### src/rtl/uart_pkg.sv
// uart_pkg
//   Shared types and constants for the UART transmitter slice.
//   Contents:
//     tx_state_t     transmitter FSM states
//     parity_mode_t  decoded parity selection
//     stop_mode_t    decoded stop-bit length selection
//     MIN_DATA_BITS  smallest data length a frame may carry
//     MIN_BAUD       smallest legal clocks-per-bit value
//     decode_parity / decode_stop / clamp_baud helper functions
package uart_pkg;

  localparam int MIN_DATA_BITS = 5;
  localparam int MIN_BAUD      = 2;

  typedef enum logic [2:0] {
    ST_IDLE,
    ST_START,
    ST_DATA,
    ST_PARITY,
    ST_STOP,
    ST_BREAK,
    ST_BREAK_MARK
  } tx_state_t;

  typedef enum logic [2:0] {
    PAR_NONE  = 3'd0,
    PAR_EVEN  = 3'd1,
    PAR_ODD   = 3'd2,
    PAR_MARK  = 3'd3,
    PAR_SPACE = 3'd4
  } parity_mode_t;

  typedef enum logic [1:0] {
    STOP_ONE      = 2'd0,
    STOP_ONE_HALF = 2'd1,
    STOP_TWO      = 2'd2
  } stop_mode_t;

  // Register encodings 5..7 are reserved and behave as "no parity".
  function automatic parity_mode_t decode_parity(input logic [2:0] mode);
    case (mode)
      3'd1:    return PAR_EVEN;
      3'd2:    return PAR_ODD;
      3'd3:    return PAR_MARK;
      3'd4:    return PAR_SPACE;
      default: return PAR_NONE;
    endcase
  endfunction

  // Encodings 2 and 3 both select two stop bits.
  function automatic stop_mode_t decode_stop(input logic [1:0] mode);
    case (mode)
      2'd0:    return STOP_ONE;
      2'd1:    return STOP_ONE_HALF;
      default: return STOP_TWO;
    endcase
  endfunction

  function automatic logic [23:0] clamp_baud(input logic [23:0] baud);
    return (baud < 24'(MIN_BAUD)) ? 24'(MIN_BAUD) : baud;
  endfunction

endpackage

### src/rtl/uart_tx_ext_fifo.sv
// fifo_stack
//   Synchronous first-in first-out buffer used as the UART TX holding queue.
//   Ports:
//     clk, reset   clock and asynchronous active-high reset
//     clear        synchronous flush; occupancy is 0 on the next cycle
//     push         write data_in (ignored while full or while clearing)
//     pop          drop the head word (ignored while empty)
//     data_in      word to write
//     data_out     current head word (valid while !empty)
//     size         occupancy, 0..2**ADDR_WIDTH
//     empty, full  occupancy flags
module fifo_stack #(
  parameter int ADDR_WIDTH = 5,
  parameter int DATA_WIDTH = 9
) (
  input  logic                  clk,
  input  logic                  reset,
  input  logic                  clear,
  input  logic                  push,
  input  logic                  pop,
  input  logic [DATA_WIDTH-1:0] data_in,
  output logic [DATA_WIDTH-1:0] data_out,
  output logic [ADDR_WIDTH:0]   size,
  output logic                  empty,
  output logic                  full
);

  localparam int DEPTH = 2 ** ADDR_WIDTH;

  logic [DATA_WIDTH-1:0] mem_q [DEPTH];
  logic [ADDR_WIDTH-1:0] wr_ptr_q, wr_ptr_d;
  logic [ADDR_WIDTH-1:0] rd_ptr_q, rd_ptr_d;
  logic [ADDR_WIDTH:0]   size_q, size_d;
  logic                  do_push;
  logic                  do_pop;

  assign empty    = (size_q == '0);
  assign full     = (size_q == (ADDR_WIDTH + 1)'(DEPTH));
  assign size     = size_q;
  assign data_out = mem_q[rd_ptr_q];

  assign do_push = push && !full && !clear;
  assign do_pop  = pop && !empty && !clear;

  // A simultaneous push and pop leaves the occupancy unchanged.
  always_comb begin
    wr_ptr_d = wr_ptr_q;
    rd_ptr_d = rd_ptr_q;
    size_d   = size_q;
    if (clear) begin
      wr_ptr_d = '0;
      rd_ptr_d = '0;
      size_d   = '0;
    end else begin
      if (do_push) wr_ptr_d = wr_ptr_q + 1'b1;
      if (do_pop)  rd_ptr_d = rd_ptr_q + 1'b1;
      size_d = size_q + (ADDR_WIDTH + 1)'(do_push) - (ADDR_WIDTH + 1)'(do_pop);
    end
  end

  always_ff @(posedge clk or posedge reset) begin
    if (reset) begin
      wr_ptr_q <= '0;
      rd_ptr_q <= '0;
      size_q   <= '0;
    end else begin
      wr_ptr_q <= wr_ptr_d;
      rd_ptr_q <= rd_ptr_d;
      size_q   <= size_d;
    end
  end

  // Storage needs no reset: occupancy alone decides what is valid.
  always_ff @(posedge clk) begin
    if (do_push) mem_q[wr_ptr_q] <= data_in;
  end

endmodule

### src/rtl/uart_tx_ext.sv
// uart_tx_ext
//   UART transmitter with an integrated TX FIFO, configurable frame format,
//   hardware flow control and break generation.
//   Ports:
//     clk, reset    clock and asynchronous active-high reset
//     clear         synchronous FIFO flush (frame in flight still completes)
//     tx            serial output, idle high
//     cts           clear-to-send, active low, asynchronous
//     flow_ctrl     1: a frame may only start while synchronised cts is low
//     parity_mode   0 none, 1 even, 2 odd, 3 mark, 4 space, 5..7 none
//     stop_mode     0 one, 1 one-and-a-half, 2/3 two stop bits
//     data_len      data bits per frame, clamped to 5..DATA_WIDTH
//     baud_reg      clocks per bit, values below 2 act as 2
//     break_req     level request to hold the line low
//     push, data_in FIFO write port (data sent LSB first)
//     size, empty, full  FIFO status
//     busy          high whenever the FSM is not idle
//     tx_done       one-cycle pulse during the last stop-bit clock of a frame
module uart_tx_ext
  import uart_pkg::*;
#(
  parameter int ADDR_WIDTH = 5,
  parameter int DATA_WIDTH = 9
) (
  input  logic                  clk,
  input  logic                  reset,
  input  logic                  clear,
  output logic                  tx,
  input  logic                  cts,
  input  logic                  flow_ctrl,
  input  logic [2:0]            parity_mode,
  input  logic [1:0]            stop_mode,
  input  logic [3:0]            data_len,
  input  logic [23:0]           baud_reg,
  input  logic                  break_req,
  input  logic                  push,
  input  logic [DATA_WIDTH-1:0] data_in,
  output logic [ADDR_WIDTH:0]   size,
  output logic                  empty,
  output logic                  full,
  output logic                  busy,
  output logic                  tx_done
);

  // FIFO interface
  logic [DATA_WIDTH-1:0] fifo_head;
  logic                  fifo_empty;
  logic                  fifo_pop;

  // Launch-time decode of the live configuration inputs
  logic [3:0]   len_clamped;
  logic         head_xor;
  logic         head_par_bit;
  parity_mode_t launch_par;

  // FSM, timing and latched frame state
  tx_state_t             state_q, state_d;
  logic                  tx_q, tx_d;
  logic                  busy_q, busy_d;
  logic                  tx_done_q, tx_done_d;
  logic [24:0]           cnt_q, cnt_d;
  logic [3:0]            bit_idx_q, bit_idx_d;
  logic [DATA_WIDTH-1:0] shift_q, shift_d;
  logic [3:0]            len_q, len_d;
  parity_mode_t          par_q, par_d;
  logic                  par_bit_q, par_bit_d;
  stop_mode_t            stop_q, stop_d;
  logic [23:0]           baud_q, baud_d;
  logic                  cts_meta_q, cts_sync_q;

  logic [24:0] stop_len;
  logic        bit_end;
  logic        stop_end;
  logic        stop_pre_end;
  logic        launch_ok;

  fifo_stack #(
    .ADDR_WIDTH (ADDR_WIDTH),
    .DATA_WIDTH (DATA_WIDTH)
  ) u_fifo (
    .clk      (clk),
    .reset    (reset),
    .clear    (clear),
    .push     (push),
    .pop      (fifo_pop),
    .data_in  (data_in),
    .data_out (fifo_head),
    .size     (size),
    .empty    (fifo_empty),
    .full     (full)
  );

  assign empty   = fifo_empty;
  assign tx      = tx_q;
  assign busy    = busy_q;
  assign tx_done = tx_done_q;

  // cts is asynchronous; synchroniser resets to "not clear to send".
  always_ff @(posedge clk or posedge reset) begin
    if (reset) begin
      cts_meta_q <= 1'b1;
      cts_sync_q <= 1'b1;
    end else begin
      cts_meta_q <= cts;
      cts_sync_q <= cts_meta_q;
    end
  end

  always_comb begin
    if (data_len < 4'(MIN_DATA_BITS))    len_clamped = 4'(MIN_DATA_BITS);
    else if (data_len > 4'(DATA_WIDTH))  len_clamped = 4'(DATA_WIDTH);
    else                                 len_clamped = data_len;
  end

  // Parity is resolved at launch so bits above the frame length never leak in.
  always_comb begin
    head_xor = 1'b0;
    for (int i = 0; i < DATA_WIDTH; i++) begin
      if (4'(i) < len_clamped) head_xor = head_xor ^ fifo_head[i];
    end
    launch_par = decode_parity(parity_mode);
    case (launch_par)
      PAR_EVEN: head_par_bit = head_xor;
      PAR_ODD:  head_par_bit = ~head_xor;
      PAR_MARK: head_par_bit = 1'b1;
      default:  head_par_bit = 1'b0;
    endcase
  end

  always_comb begin
    case (stop_q)
      STOP_ONE:      stop_len = {1'b0, baud_q};
      STOP_ONE_HALF: stop_len = {1'b0, baud_q} + {2'b0, baud_q[23:1]};
      default:       stop_len = {baud_q, 1'b0};
    endcase
  end

  assign bit_end      = (cnt_q == ({1'b0, baud_q} - 25'd1));
  assign stop_end     = (cnt_q == (stop_len - 25'd1));
  // stop_len is at least 2, so the pre-end compare never underflows.
  assign stop_pre_end = (cnt_q == (stop_len - 25'd2));
  assign launch_ok    = !fifo_empty && (!flow_ctrl || !cts_sync_q);

  // Next-state logic. tx and tx_done are computed one cycle ahead so the
  // registered copies line up exactly with the state they belong to.
  always_comb begin
    state_d   = state_q;
    tx_d      = tx_q;
    cnt_d     = cnt_q;
    bit_idx_d = bit_idx_q;
    shift_d   = shift_q;
    len_d     = len_q;
    par_d     = par_q;
    par_bit_d = par_bit_q;
    stop_d    = stop_q;
    baud_d    = baud_q;
    tx_done_d = 1'b0;
    fifo_pop  = 1'b0;

    case (state_q)
      ST_IDLE: begin
        cnt_d = '0;
        tx_d  = 1'b1;
        if (break_req) begin
          state_d = ST_BREAK;
          tx_d    = 1'b0;
          baud_d  = clamp_baud(baud_reg);
        end else if (launch_ok) begin
          fifo_pop  = 1'b1;
          shift_d   = fifo_head;
          len_d     = len_clamped;
          par_d     = launch_par;
          par_bit_d = head_par_bit;
          stop_d    = decode_stop(stop_mode);
          baud_d    = clamp_baud(baud_reg);
          tx_d      = 1'b0;
          state_d   = ST_START;
        end
      end

      ST_START: begin
        if (bit_end) begin
          cnt_d     = '0;
          bit_idx_d = '0;
          tx_d      = shift_q[0];
          state_d   = ST_DATA;
        end else begin
          cnt_d = cnt_q + 25'd1;
        end
      end

      ST_DATA: begin
        if (bit_end) begin
          cnt_d = '0;
          if (bit_idx_q == (len_q - 4'd1)) begin
            if (par_q != PAR_NONE) begin
              tx_d    = par_bit_q;
              state_d = ST_PARITY;
            end else begin
              tx_d    = 1'b1;
              state_d = ST_STOP;
            end
          end else begin
            bit_idx_d = bit_idx_q + 4'd1;
            tx_d      = shift_q[1];
            shift_d   = shift_q >> 1;
          end
        end else begin
          cnt_d = cnt_q + 25'd1;
        end
      end

      ST_PARITY: begin
        if (bit_end) begin
          cnt_d   = '0;
          tx_d    = 1'b1;
          state_d = ST_STOP;
        end else begin
          cnt_d = cnt_q + 25'd1;
        end
      end

      ST_STOP: begin
        tx_done_d = stop_pre_end;
        if (stop_end) begin
          cnt_d   = '0;
          state_d = ST_IDLE;
        end else begin
          cnt_d = cnt_q + 25'd1;
        end
      end

      ST_BREAK: begin
        cnt_d = '0;
        if (!break_req) begin
          tx_d    = 1'b1;
          state_d = ST_BREAK_MARK;
        end
      end

      ST_BREAK_MARK: begin
        if (bit_end) begin
          cnt_d   = '0;
          state_d = ST_IDLE;
        end else begin
          cnt_d = cnt_q + 25'd1;
        end
      end

      default: begin
        tx_d    = 1'b1;
        cnt_d   = '0;
        state_d = ST_IDLE;
      end
    endcase

    busy_d = (state_d != ST_IDLE);
  end

  always_ff @(posedge clk or posedge reset) begin
    if (reset) begin
      state_q   <= ST_IDLE;
      tx_q      <= 1'b1;
      busy_q    <= 1'b0;
      tx_done_q <= 1'b0;
      cnt_q     <= '0;
      bit_idx_q <= '0;
      shift_q   <= '0;
      len_q     <= 4'(MIN_DATA_BITS);
      par_q     <= PAR_NONE;
      par_bit_q <= 1'b0;
      stop_q    <= STOP_ONE;
      baud_q    <= 24'(MIN_BAUD);
    end else begin
      state_q   <= state_d;
      tx_q      <= tx_d;
      busy_q    <= busy_d;
      tx_done_q <= tx_done_d;
      cnt_q     <= cnt_d;
      bit_idx_q <= bit_idx_d;
      shift_q   <= shift_d;
      len_q     <= len_d;
      par_q     <= par_d;
      par_bit_q <= par_bit_d;
      stop_q    <= stop_d;
      baud_q    <= baud_d;
    end
  end

endmodule

### config.mk
export PLATFORM = asap7
export DESIGN_NAME = uart_tx_ext
export DESIGN_NICKNAME = d
export VERILOG_FILES = /design/src/rtl/uart_pkg.sv /design/src/rtl/uart_tx_ext_fifo.sv /design/src/rtl/uart_tx_ext.sv
export SDC_FILE = /design/constraint.sdc
export NUM_CORES = 1
export LEC_CHECK = 0
export ABC_CLOCK_PERIOD_IN_PS = 416
export BUFFER_PORTS_ARGS = -buffer_cell BUFx2_ASAP7_75t_R
export CORE_MARGIN = 0.5
export CORE_UTILIZATION = 40
export CORNER = BC
export CTS_BUF_LIST = BUFx8_ASAP7_75t_R
export CTS_CLUSTER_DIAMETER = 8
export CTS_CLUSTER_SIZE = 14
export DETAILED_ROUTE_END_ITERATION = 6
export PLACE_DENSITY = 0.62
export SYNTH_ARGS = -nofsm -noshare
export SYNTH_HDL_FRONTEND = slang
export SYNTH_SLANG_ARGS = --single-unit
export TNS_END_PERCENT = 1
### constraint.sdc
# times in ps, capacitances in fF
create_clock -name clk -period 416 [get_ports clk]
set_input_delay 83.2 -clock clk [delete_from_list [all_inputs] [get_ports clk]]
set_output_delay 83.2 -clock clk [all_outputs]
set_load 0.5 [all_outputs]
==> key figures, run 1 <==
Floorplanning
  – Row Count: 108
  – Count of pins on the block boundary: 60
  – Die outline height: 30.41 microns
  – Starting density of the core: 40.46%
  – Die width: 30.41 microns
  – Die area: 924.6 sq um
  – Core area: 855.0 sq um

Route
  – Count of routing violations after the opening detailed-route iteration: 612
  – Number of iterations in the first detailed-routing pass: 4
  – Antenna-violating nets left: 0
  – Post-route DRC: 0
  – Vias: 25357
  – Detailed-route vias per instance: 8.206
  – Routed length per instance: 2.597 microns
  – Routed Wire Length: 8026 microns

Logic synthesis
  – Cell area after technology mapping: 345.9 sq um
  – Avg Inst Size Synth: 0.1312 sq um
  – Number of storage elements in the synthesis netlist: 384
  – Seq/Total Area, Yosys: 34.80%
  – Main flop type after synthesis: DFFHQNx1_ASAP7_75t_R
  – Count of mapped cells out of synthesis: 2637
  – Unique masters post-synth: 47
  – Synth Warn #: 1
  – Async S/R FF share, synth: 25.00%

Critical path
  – Worst endpoint data arrival time: 499 ps
  – Largest stage delay, worst path: 50 ps
  – Most repeated library cell on the critical path: XNOR2x2_ASAP7_75t_R
  – Worst Setup End Kind: register
  – Buffer and inverter count on the worst path: 2
  – Worst Path Max Fanout: 43
  – Chain of cells forming the critical path: BUFx6f -> AND2x2 -> BUFx6f -> AO221x1 -> AO221x1 -> OA211x2 -> OA31x2 -> XNOR2x2 -> XNOR2x2 -> XNOR2x2 -> XNOR2x2 -> NAND2x1 -> OAI21x1 -> AO21x1
  – Critical path launch point type: register
  – Endpoint required time on the critical path: 476 ps
  – Slowest stage cell on the critical path: DFFASRHQNx1_ASAP7_75t_R
  – Cell type group with the largest total delay on the critical path: compound AO/OA/AOI/OAI gates
  – Setup Crit Path Kind: reg2reg

Run
  – Number of maximum-capacitance violations: 0

Finish
  – Final-stage net count: 2848
  – Count of antenna diodes in the layout: 0
  – Final Non-Filler Cells: 3090
  – Share of post-route cells with drive strength above 1: 41.36%
  – Post-synthesis to final-layout area growth: 8.834%
  – Post-route core utilization: 44.03%
  – Number of filler instances in the final layout: 4098

Global route
  – Number of global-route vias before repair: 22190
  – Wire length of the first global-routing pass: 12100 microns
  – Maximum number of pins on one net before global-route repair: 53
  – Remaining global-route overflow: 0
  – GRT Util Overall: 10.07%

Timing
  – Remaining max-slew budget at the tightest pin: 50.55%
  – Final critical path time including I/O delays and setup: 439.0 ps
  – Worst Setup Slack, final: -23.01 ps
  – Final worst clock skew: 7.413 ps
  – Final Slew Violations: 0
  – Setup repair after global routing missed its margin: true
  – Number of setup violations in the final report: 1
  – Share of the clock period used by the worst path after layout: 105.5%
  – Number of endpoints with negative hold slack in the final report: 0
  – Slew of the pin with the lowest slew margin: 158.3 ps
  – Maximum frequency from static timing analysis: 2.278 GHz

Status
  – Violations in the final reports: setup timing
  – Outcome: complete, but fails checks

Power
  – LEAKAGE: 271.6 nW
  – Areal power density over the cells: 7374 mW/mm^2
  – Peak ir drop on the vdd network: 3.782 mV
  – Power consumption: 0.002776 W

Clock tree
  – Buffer levels on the longest clock path: 3
  – Sink count of the clock tree: 384
  – CTS Buf Count: 38
  – Register clock-pin slew on the reported worst setup and hold paths: 15 ps
  – Clock Latency Late Sink: 69 ps
  – Clock root buffer: BUFx8_ASAP7_75t_R
  – TritonCTS clock tree: built
  – Number of H-tree branching levels: 2

Placement
  – Total of buffers placed on input and output ports: 59
  – Placed wire-length estimate after detailed placement: 5538 microns
  – Number of placed instances with taps included: 2975
  – Routability congestion estimate: 0.5772

Hold path
  – Kind of path behind the tightest hold check: in2reg
-- routing by layer --
layer	vias to the layer above	track usage, %	routed length, microns
M1	9521	-	-
M2	14347	25.17	3288
M3	1344	20.42	3931
M4	145	1.619	644
M5	0	1.693	161
M6	0	0	0
M7	-	0	0
-- kinds of logic (layout without fill, tap and decap cells) --
family | count (synthesis) | after routing | share of synthesized area [%]
and+or+nand+nor | 927 | 927 | 24.43
AOI/OAI and AO/OA | 837 | 837 | 27.68
DFF | 384 | 384 | 34.80
buffers and inverters | 345 | 432 | 6.457
xor gates and xnor gates | 140 | 140 | 6.495
adders and majority gates | 3 | 3 | 0.1349
other | 1 | 96 | 0.01264
-- state kept, by name, indices dropped and copies added (netlist names) --
signal,cells
u_fifo.mem_q,288
u_fifo.wr_ptr_q,5
tx,1
cnt_q,25
state_q,3
par_bit_q,1
shift_q,9
busy,1
tx_done,1
stop_q,2
u_fifo.size,6
baud_q,24
u_fifo.rd_ptr_q,5
cts_sync_q,1
par_q,3
cts_meta_q,1
len_q,4
bit_idx_q,4
-- worst reg2reg max path, stage by stage, from the launching register on --
cell and delay (ps):
DFFASRHQNx1_ASAP7_75t_R 50, BUFx6f_ASAP7_75t_R 22, AND2x2_ASAP7_75t_R 89, BUFx6f_ASAP7_75t_R 26, AO221x1_ASAP7_75t_R 38, AO221x1_ASAP7_75t_R 24
OA211x2_ASAP7_75t_R 27, OA31x2_ASAP7_75t_R 21, XNOR2x2_ASAP7_75t_R 24, XNOR2x2_ASAP7_75t_R 26, XNOR2x2_ASAP7_75t_R 21, XNOR2x2_ASAP7_75t_R 27
NAND2x1_ASAP7_75t_R 12, OAI21x1_ASAP7_75t_R 9, AO21x1_ASAP7_75t_R 15
-- stage by stage --
step	TNS [ps]	setup slack [ps]	hold WS (ps)	instance area (sq um)
after global placement	-2.186	-1.094	31.63	360.3
after global routing	-11.01	-2.939	8.065	376.5
after detailed placement	-4.242	-2.134	31.87	360.3
final	-23.01	-23.01	14.87	376.5
after CTS	0	0.09143	8.286	371.5
after floorplan	-92.11	-4.434	30.83	350.8
-- layout by cell type (no fill, tap or decap), types with 6 or more instances in the layout --
| cell type | n |
|---|---|
| OR3x2_ASAP7_75t_R | 6 |
| OAI22x1_ASAP7_75t_R | 16 |
| NAND2x1_ASAP7_75t_R | 379 |
| AOI22x1_ASAP7_75t_R | 16 |
| AO22x1_ASAP7_75t_R | 27 |
| OR3x1_ASAP7_75t_R | 74 |
| OA22x2_ASAP7_75t_R | 12 |
| OR4x1_ASAP7_75t_R | 51 |
| AOI221x1_ASAP7_75t_R | 15 |
| AOI21x1_ASAP7_75t_R | 21 |
| AOI211x1_ASAP7_75t_R | 10 |
| TIEHIx1_ASAP7_75t_R | 96 |
| OA211x2_ASAP7_75t_R | 73 |
| AND5x1_ASAP7_75t_R | 17 |
| BUFx3_ASAP7_75t_R | 154 |
| XNOR2x2_ASAP7_75t_R | 101 |
| OR2x2_ASAP7_75t_R | 81 |
| OAI21x1_ASAP7_75t_R | 30 |
| BUFx2_ASAP7_75t_R | 60 |
| BUFx6f_ASAP7_75t_R | 45 |
| AND3x1_ASAP7_75t_R | 102 |
| AND4x1_ASAP7_75t_R | 28 |
| AND2x2_ASAP7_75t_R | 99 |
| OR5x1_ASAP7_75t_R | 14 |
| AO21x1_ASAP7_75t_R | 121 |
| AO221x1_ASAP7_75t_R | 72 |
| AO222x2_ASAP7_75t_R | 13 |
| NAND3x1_ASAP7_75t_R | 7 |
| BUFx8_ASAP7_75t_R | 40 |
| DFFHQNx1_ASAP7_75t_R | 288 |
| XOR2x2_ASAP7_75t_R | 38 |
| OA21x2_ASAP7_75t_R | 390 |
| NOR2x1_ASAP7_75t_R | 43 |
| DFFASRHQNx1_ASAP7_75t_R | 96 |
| NOR3x1_ASAP7_75t_R | 8 |
| INVx1_ASAP7_75t_R | 115 |
-- power by group --
group / internal [W] / leakage (nW) / switching [W] / total, W
clock network: 0.000469 / 7.56 / 0.000535 / 0.00100
registers: 0.00136 / 47.6 / 0.0000536 / 0.00142
logic: 0.000205 / 216 / 0.000150 / 0.000355
total: 0.00204 / 272 / 0.000739 / 0.00278
-- area by class of cell --
| class | count | area [sq um] | area share [%] |
|---|---|---|---|
| tie cells | 96 | 4.199 | 1.115 |
| clock buffers | 40 | 6.998 | 1.859 |
| well taps | 271 | 7.902 | 2.099 |
| multi-input cells | 1907 | 204.7 | 54.37 |
| repair buffers | 260 | 24.52 | 6.514 |
| flip-flops and latches | 384 | 120.4 | 31.97 |
| clock inverters | 21 | 2.872 | 0.7629 |
| inverters | 111 | 4.928 | 1.309 |
-- final timing paths --
kind	to	cells after the start	slack, ps	startpoint
min in group asynchronous	len_q[3]	2	41	reset
max reg2reg	par_bit_q	14	-23	u_fifo.rd_ptr_q[1]
max	par_bit_q	14	-23	u_fifo.rd_ptr_q[1]
min	cts_meta_q	1	15	cts
max in group asynchronous	cnt_q[10]	3	296	reset
min reg2reg	cts_sync_q	1	32	cts_meta_q
-- what timing repair did --
item / 4_1_cts / 5_1_grt
gates cloned: 0 / 6
hold buffers: 0 / 0
setup buffers: 12 / 36
pin swaps: 0 / 32
endpoints found under the setup margin: 8 / 30
resized for setup: 5 / 26
-- cell usage after synthesis (7+ instances only) --
cell / count / share of area, %
AND3x1_ASAP7_75t_R: 107 / 2.7
NOR3x1_ASAP7_75t_R: 8 / 0.37
DFFHQNx1_ASAP7_75t_R: 288 / 24
OR5x1_ASAP7_75t_R: 14 / 0.47
AOI22x1_ASAP7_75t_R: 16 / 0.67
XNOR2x2_ASAP7_75t_R: 101 / 4.7
NAND2x1_ASAP7_75t_R: 380 / 9.6
AOI21x1_ASAP7_75t_R: 21 / 0.71
AO21x1_ASAP7_75t_R: 123 / 3.1
AO222x2_ASAP7_75t_R: 13 / 0.66
OA21x2_ASAP7_75t_R: 390 / 12
OR4x1_ASAP7_75t_R: 51 / 1.5
AO221x1_ASAP7_75t_R: 73 / 3.1
BUFx2_ASAP7_75t_R: 213 / 4.5
NOR2x1_ASAP7_75t_R: 43 / 1.1
AND5x1_ASAP7_75t_R: 21 / 0.71
AOI211x1_ASAP7_75t_R: 10 / 0.51
XOR2x2_ASAP7_75t_R: 38 / 1.8
AOI221x1_ASAP7_75t_R: 15 / 0.89
OR2x2_ASAP7_75t_R: 82 / 2.1
BUFx3_ASAP7_75t_R: 18 / 0.46
OAI22x1_ASAP7_75t_R: 16 / 0.67
OA211x2_ASAP7_75t_R: 73 / 2.5
OR3x1_ASAP7_75t_R: 77 / 1.9
OAI21x1_ASAP7_75t_R: 30 / 1.0
AND4x1_ASAP7_75t_R: 29 / 0.86
NAND3x1_ASAP7_75t_R: 7 / 0.32
AND2x2_ASAP7_75t_R: 103 / 2.6
DFFASRHQNx1_ASAP7_75t_R: 96 / 11
INVx1_ASAP7_75t_R: 111 / 1.4
AO22x1_ASAP7_75t_R: 28 / 1.1
OA22x2_ASAP7_75t_R: 12 / 0.51
(Power assumes the default switching activity.)
==> run 2: changes to the inputs <==
--- a/config.mk
+++ b/config.mk
@@ -5,16 +5,16 @@
 export SDC_FILE = /design/constraint.sdc
 export NUM_CORES = 1
 export LEC_CHECK = 0
-export ABC_CLOCK_PERIOD_IN_PS = 416
+export ABC_CLOCK_PERIOD_IN_PS = 410
 export BUFFER_PORTS_ARGS = -buffer_cell BUFx2_ASAP7_75t_R
-export CORE_MARGIN = 0.5
+export CORE_MARGIN = 3
 export CORE_UTILIZATION = 40
 export CORNER = BC
 export CTS_BUF_LIST = BUFx8_ASAP7_75t_R
 export CTS_CLUSTER_DIAMETER = 8
 export CTS_CLUSTER_SIZE = 14
 export DETAILED_ROUTE_END_ITERATION = 6
-export PLACE_DENSITY = 0.62
+export PLACE_DENSITY = 0.6
 export SYNTH_ARGS = -nofsm -noshare
 export SYNTH_HDL_FRONTEND = slang
 export SYNTH_SLANG_ARGS = --single-unit
==> constraint.sdc (replaced) <==
# times in ps, capacitances in fF
create_clock -name clk -period 410 [get_ports clk]
set_input_delay 82 -clock clk [delete_from_list [all_inputs] [get_ports clk]]
set_output_delay 82 -clock clk [all_outputs]
set_load 0.5 [all_outputs]
==> key figures, run 2 (synthesis results as in run 1) <==
Finish
  – Commonest non-fill, non-tap cell in the layout: OA21x2_ASAP7_75t_R
  – Count of antenna diodes in the layout: 0 (unchanged)
  – Max reg flops: 288 (unchanged)
  – Final-stage net count: 2837 (-0.39%)
  – Multi-input logic area: 204.6 sq um (about the same)
  – Largest register by flop count: u_fifo.mem_q
  – Post-synthesis to final-layout area growth: 8.379%
  – Biggest registers after layout: u_fifo.mem_q: 288 flops, cnt_q: 25 flops, baud_q: 24 flops
  – Number of filler instances in the final layout: 4202 (+2.5%)
  – Final Non-Filler Cells: 3077 (-0.42%)
  – Sequential cell area in the final layout: 120.4 sq um (unchanged)
  – Most frequent cells in the layout: 390 x OA21x2_ASAP7_75t_R, 379 x NAND2x1_ASAP7_75t_R, 288 x DFFHQNx1_ASAP7_75t_R
  – Share of post-route cells with drive strength above 1: 40.88% (-0.49 points)

Power
  – LEAKAGE: 267.5 nW (-1.5%)
  – Peak ir drop on the vdd network: 2.627 mV (-31%)
  – Areal power density over the cells: 7492 mW/mm^2 (+1.6%)

Critical path
  – Number of cells on the worst reg-to-reg path: 13 (-1)
  – Worst Setup End Kind: register
  – Worst Path Max Fanout: 5 (-88%)
  – Crit Reg-Reg Startpoint: cnt_q[0]
  – Reg-to-reg slack, setup: -8 ps (+15 ps)
  – Reg-to-Reg End: cnt_q[24]
  – Critical path launch point type: register
  – Setup Crit Path Kind: reg2reg
  – Worst endpoint data arrival time: 469 ps (-30 ps)
  – Endpoint required time on the critical path: 461 ps (-15 ps)

Clock tree
  – Clock root buffer: BUFx8_ASAP7_75t_R
  – Register clock-pin slew on the reported worst setup and hold paths: 15 ps (about the same)
  – Hold buffers post-CTS: 0 (unchanged)
  – Clock Latency Late Sink: 69 ps (about the same)
  – Number of H-tree branching levels: 2 (unchanged)
  – CTS Buf Count: 39 (+2.6%)
  – Buffer levels on the longest clock path: 3 (unchanged)
  – Sink count of the clock tree: 384 (unchanged)
  – TritonCTS clock tree: built

Floorplanning
  – Die width: 35.41 microns (+16%)
  – Die area: 0.001254 sq mm (+36%)
  – Starting density of the core: 40.38% (-0.074 points)
  – Die outline height: 35.41 microns (+16%)
  – Row Count: 108 (unchanged)
  – Core area: 856.6 sq um (+0.18%)
  – Count of pins on the block boundary: 60 (unchanged)

Route
  – Routed Wire Length: 8344 microns (+4.0%)
  – Count of routing violations after the opening detailed-route iteration: 576 (-5.9%)
  – Detail Route M4 WL: 589 microns (-8.5%)
  – Detailed-route vias per instance: 8.280 (+0.90%)
  – Routed length per instance: 2.712 microns (+4.4%)
  – Number of iterations in the first detailed-routing pass: 4 (unchanged)
  – Antenna-violating nets left: 0 (unchanged)
  – Vias: 25477 (+0.47%)
  – Post-route DRC: 0 (unchanged)
  – Routed M3 length: 4193 microns (+6.7%)
  – M2 routed wirelength after detailed routing: 3328 microns (+1.2%)

Global route
  – Remaining global-route overflow: 0 (unchanged)
  – Wire length of the first global-routing pass: 12610 microns (+4.2%)
  – Maximum number of pins on one net before global-route repair: 53 (unchanged)
  – Number of global-route vias before repair: 22644 (+2.0%)
  – GRT Util Overall: 7.644% (-2.4 points)

Timing
  – Final worst clock skew: 6.819 ps (-0.5940 ps)
  – Final Slew Violations: 0 (unchanged)
  – Slew of the pin with the lowest slew margin: 182.0 ps (+23.71 ps)
  – Setup repair after global routing missed its margin: true
  – Remaining max-slew budget at the tightest pin: 43.14% (-7.4 points)
  – Worst Hold Slack: 14.20 ps (-0.6727 ps)
  – Maximum frequency from static timing analysis: 2.392 GHz (+5.0%)
  – Share of the clock period used by the worst path after layout: 102.0% (-3.6 points)
  – Number of setup violations in the final report: 25 (+24)
  – Final critical path time including I/O delays and setup: 418.1 ps (-20.96 ps)
  – Worst Setup Slack, final: -8.057 ps (+14.96 ps)
  – Number of endpoints with negative hold slack in the final report: 0 (unchanged)

Run
  – Number of maximum-capacitance violations: 0 (unchanged)

Hold path
  – Hold path cells: 1 (unchanged)
  – Worst Min Path Start: cts
  – Endpoint, Worst Hold: cts_meta_q
  – Kind of path behind the tightest hold check: in2reg

Placement
  – Number of placed instances with taps included: 3001 (+0.87%)
  – Total of buffers placed on input and output ports: 59 (unchanged)
  – Placed wire-length estimate after detailed placement: 5841 microns (+5.5%)
  – Routability congestion estimate: 0.5793 (+0.36%)

Status
  – Outcome: complete, but fails checks
  – Violations in the final reports: setup timing
## run 2: cell count changes in the layout (fill, tap and decap cells not counted), sizes merged
cell     previous run  this run
CKINVDC             5         7
BUF               300       287
INV               127       125
## run 2: what timing repair did
item / 4_1_cts / 5_1_grt
endpoints found under the hold margin: 0 / 0
setup endpoints to repair: 29 / 33
pin swaps: 9 / 5
setup buffers: 7 / 5
gates cloned: 4 / 0
resized for setup: 16 / 6
## run 2: per-layer routing
layer | track usage, % | vias to the layer above | part of all wire, %
M7 | 0 | - | 0
M6 | 0 | 0 | 0
M5 | 1.598 | 6 | 2.8
M4 | 1.119 | 155 | 7.1
M3 | 16.08 | 1306 | 50
M2 | 17.95 | 14513 | 40
M1 | - | 9497 | -
## run 2: area by class of cell
cell class	count	share of cell area [%]
Clock buffer	39	1.820
Clock inverter	21	0.8712
Inverter	111	1.307
Multi-Input combinational cell	1907	54.56
Sequential cell	384	32.11
Tap cell	271	2.108
Tie cell	96	1.120
Timing Repair Buffer	248	6.102
## run 2: how the worst max path moves through the flow
stage               from        end  slack (ps)  depth (start not counted)
6_report        cnt_q[0]  cnt_q[24]          -8                         13
5_1_grt        baud_q[6]   cnt_q[0]         -16                         16
4_1_cts        baud_q[6]   cnt_q[0]          -6                         16
3_5_place_dp   baud_q[4]   cnt_q[1]          -4                         15
3_3_place_gp   baud_q[4]   cnt_q[1]        -0.3                         15
2_1_floorplan   cnt_q[0]  cnt_q[24]         -10                         14
## run 2: power breakdown
part           total (W)  internal, W  leakage [nW]  switching, W
registers        0.00144      0.00138          47.6     0.0000546
clock network    0.00101     0.000463          7.28      0.000544
logic           0.000363     0.000207           213      0.000156
total            0.00281      0.00205           267      0.000754
## run 2: worst max-delay path: stages (launching register included)
cell	delay, ps
DFFASRHQNx1_ASAP7_75t_R	45
OR5x1_ASAP7_75t_R	38
OR3x1_ASAP7_75t_R	24
OR3x2_ASAP7_75t_R	32
OR5x1_ASAP7_75t_R	39
OR3x2_ASAP7_75t_R	33
OR3x1_ASAP7_75t_R	29
OR3x2_ASAP7_75t_R	33
OR3x1_ASAP7_75t_R	30
OR3x1_ASAP7_75t_R	29
OR2x2_ASAP7_75t_R	23
XNOR2x1_ASAP7_75t_R	18
NOR3x1_ASAP7_75t_R	9
OA21x2_ASAP7_75t_R	17
## run 2: stage by stage
step / setup slack (ps) / utilization (%) / cell area (sq um) / setup TNS [ps] / power [W]
detailed placement: -4.239 / 42.30 / 362.3 / -12.94 / 0.001841
global placement: -0.3427 / 42.30 / 362.3 / -0.6817 / 0.001837
finish: -8.057 / 43.77 / 374.9 / -125.7 / 0.002809
CTS: -6.069 / 43.68 / 374.2 / -70.21 / 0.002825
floorplan: -10.43 / - / 350.8 / -236.1 / 0.001789
global route: -15.81 / 43.77 / 374.9 / -300.2 / 0.002889
==> run 3: changes to the inputs <==
--- a/config.mk
+++ b/config.mk
@@ -7,14 +7,15 @@
 export LEC_CHECK = 0
 export ABC_CLOCK_PERIOD_IN_PS = 410
 export BUFFER_PORTS_ARGS = -buffer_cell BUFx2_ASAP7_75t_R
+export CORE_ASPECT_RATIO = 1.25
 export CORE_MARGIN = 3
-export CORE_UTILIZATION = 40
+export CORE_UTILIZATION = 60
 export CORNER = BC
 export CTS_BUF_LIST = BUFx8_ASAP7_75t_R
 export CTS_CLUSTER_DIAMETER = 8
 export CTS_CLUSTER_SIZE = 14
 export DETAILED_ROUTE_END_ITERATION = 6
-export PLACE_DENSITY = 0.6
+export PLACE_DENSITY = 0.89
 export SYNTH_ARGS = -nofsm -noshare
 export SYNTH_HDL_FRONTEND = slang
 export SYNTH_SLANG_ARGS = --single-unit
==> key figures, run 3 (synthesis results as in run 1) <==
Timing
  – Slew of the pin with the lowest slew margin: 176.5 ps (-5.459 ps)
  – Setup repair after global routing missed its margin: true
  – Maximum frequency from static timing analysis: 2.418 GHz (+1.1%)
  – Post-route setup TNS: -19.61 ps (+106.1 ps)
  – Number of endpoints with negative hold slack in the final report: 0 (unchanged)
  – Remaining max-slew budget at the tightest pin: 44.84% (+1.7 points)
  – Worst Hold Slack: 14.00 ps (-0.1940 ps)
  – Number of setup violations in the final report: 12 (-52%)
  – Share of the clock period used by the worst path after layout: 100.9% (-1.1 points)
  – Final critical path time including I/O delays and setup: 413.5 ps (-4.560 ps)
  – Final worst clock skew: 6.093 ps (-0.7265 ps)
  – Final Slew Violations: 0 (unchanged)
  – Worst Setup Slack, final: -3.497 ps (+4.560 ps)

Hold path
  – Worst Min Path Start: cts
  – Kind of path behind the tightest hold check: in2reg

Clock tree
  – Clock Latency Late Sink: 68 ps (about the same)
  – CTS Buf Count: 34 (-13%)
  – Number of H-tree branching levels: 2 (unchanged)
  – TritonCTS clock tree: built
  – Sink count of the clock tree: 384 (unchanged)
  – Clock root buffer: BUFx8_ASAP7_75t_R
  – Buffer levels on the longest clock path: 3 (unchanged)
  – Register clock-pin slew on the reported worst setup and hold paths: 14 ps (about the same)
  – Hold buffers post-CTS: 0 (unchanged)

Floorplanning
  – Starting density of the core: 60.98% (+21 points)
  – Die outline height: 32.84 microns (-7.2%)
  – Die area: 902.4 sq um (-28%)
  – Row Count: 98 (-9.3%)
  – Count of pins on the block boundary: 60 (unchanged)
  – Core area: 567.2 sq um (-34%)
  – Die width: 27.48 microns (-22%)

Placement
  – Total of buffers placed on input and output ports: 59 (unchanged)
  – Routability congestion estimate: 0.6167 (+6.5%)
  – Placed wire-length estimate after detailed placement: 5509 microns (-5.7%)
  – Post-Place Cell Area: 358.7 sq um (-1.0%)
  – Number of placed instances with taps included: 2908 (-3.1%)

Route
  – Antenna-violating nets left: 0 (unchanged)
  – Vias: 25899 (+1.7%)
  – Detailed-route vias per instance: 8.610 (+4.0%)
  – Number of iterations in the first detailed-routing pass: 6 (+2)
  – Routed Wire Length: 7781 microns (-6.7%)
  – M2 routed wirelength after detailed routing: 2406 microns (-28%)
  – Routed M3 length: 4233 microns (+0.95%)
  – Count of routing violations after the opening detailed-route iteration: 624 (+8.3%)
  – Post-route DRC: 0 (unchanged)
  – Routed length per instance: 2.587 microns (-4.6%)
  – Detail Route M4 WL: 834 microns (+42%)

Global route
  – Wire length of the first global-routing pass: 11960 microns (-5.1%)
  – GRT Util Overall: 9.839% (+2.2 points)
  – Maximum number of pins on one net before global-route repair: 53 (unchanged)
  – Remaining global-route overflow: 0 (unchanged)
  – Number of global-route vias before repair: 23157 (+2.3%)

Finish
  – Largest register by flop count: u_fifo.mem_q
  – Max reg flops: 288 (unchanged)
  – Biggest registers after layout: u_fifo.mem_q: 288 flops, cnt_q: 25 flops, baud_q: 24 flops
  – Count of antenna diodes in the layout: 0 (unchanged)
  – Most frequent cells in the layout: 390 x OA21x2_ASAP7_75t_R, 379 x NAND2x1_ASAP7_75t_R, 288 x DFFHQNx1_ASAP7_75t_R
  – Final-stage net count: 2845 (+0.28%)
  – Final cell area excluding filler cells: 371.9 sq um (-0.79%)
  – Final Non-Filler Cells: 3008 (-2.2%)
  – Share of post-route cells with drive strength above 1: 41.22% (+0.34 points)
  – Commonest non-fill, non-tap cell in the layout: OA21x2_ASAP7_75t_R
  – Post-route core utilization: 65.57% (+22 points)
  – Post-synthesis to final-layout area growth: 7.524%

Power
  – LEAKAGE: 270.1 nW (+0.99%)
  – Peak ir drop on the vdd network: 5.276 mV (+100%)
  – Areal power density over the cells: 7214 mW/mm^2 (-3.7%)

Critical path
  – Worst Setup End Kind: register
  – Critical path launch point type: register
  – Endpoint required time on the critical path: 470 ps (+9 ps)
  – Launch point of the critical path: baud_q[5]
  – Worst endpoint data arrival time: 474 ps (+4 ps)
  – Worst Path Max Fanout: 7 (+2)
  – Crit Reg-Reg Startpoint: baud_q[5]
  – Setup Crit Path Kind: reg2reg

Status
  – Violations in the final reports: setup timing
  – Outcome: complete, but fails checks

Run
  – Number of maximum-capacitance violations: 0 (unchanged)
-- run 3: cell count changes in the layout (fill, tap and decap cells not counted), moves of 3 or more --
cell and delta:
BUFx2_ASAP7_75t_R +3, BUFx6f_ASAP7_75t_R +7, BUFx8_ASAP7_75t_R -5, INVx3_ASAP7_75t_R +4, BUFx3_ASAP7_75t_R +3, CKINVDCx6p67_ASAP7_75t_R -3
-- run 3: where the power goes --
part,switching [W],total (W),internal [W]
logic,0.000154,0.000361,0.000207
clock network,0.000488,0.000883,0.000395
registers,0.0000557,0.00144,0.00138
total,0.000698,0.00268,0.00199
-- run 3: timing repair --
action | 4_1_cts | 5_1_grt
endpoints found under the setup margin | 28 | 30
setup buffers | 26 | 12
gates cloned | 4 | 5
pin swaps | 6 | 49
gates resized for setup | 8 | 31
-- run 3: path summary, 6_finish.rpt --
kind	to	slack [ps]	cells past startpoint
min in group asynchronous	u_fifo.size[3]	48	2
worst max-delay path	cnt_q[0]	-3	16
max in group asynchronous	baud_q[3]	266	3
worst max register to register	cnt_q[0]	-3	16
worst min register to register	cts_sync_q	32	1
worst min-delay path	cts_meta_q	14	1
-- run 3: worst max-delay path, stage by stage (launching register included) --
cell and delay, ps:
DFFASRHQNx1_ASAP7_75t_R 51, BUFx6f_ASAP7_75t_R 20, BUFx6f_ASAP7_75t_R 13, OR3x1_ASAP7_75t_R 20
AO221x1_ASAP7_75t_R 26, AO221x1_ASAP7_75t_R 31, BUFx3_ASAP7_75t_R 19, AOI221x1_ASAP7_75t_R 13
AND2x4_ASAP7_75t_R 17, AND5x2_ASAP7_75t_R 33, BUFx6f_ASAP7_75t_R 16, AND4x1_ASAP7_75t_R 25
XNOR2x2_ASAP7_75t_R 26, AND2x2_ASAP7_75t_R 14, OR5x1_ASAP7_75t_R 37, BUFx6f_ASAP7_75t_R 20
OA211x2_ASAP7_75t_R 23
-- run 3: stage by stage --
stage	power, W	setup slack, ps
final	0.002683	-3.497
after global routing	0.002739	-7.275
after CTS	0.002680	-0.02948
after detailed placement	0.001837	-7.430
after global placement	0.001830	-1.888
after floorplan	0.001789	-10.43
-- run 3: per-layer routing --
| layer | share of wire [%] | GRT usage, % |
|---|---|---|
| M7 | 0 | 0 |
| M6 | 0.026 | 0 |
| M5 | 3.9 | 2.720 |
| M4 | 11 | 1.396 |
| M3 | 54 | 22.56 |
| M2 | 31 | 20.45 |
-- run 3: layout make-up --
type                       count  area [sq um]
fill                        2616         195.3
inverter                     111         4.972
tie                           96         4.199
tap                          196         5.715
multi-input combinational   1907         204.9
clock buffer                  34         5.949
clock inverter                19         1.429
sequential                   384         120.4
timing repair buffer         261         24.38
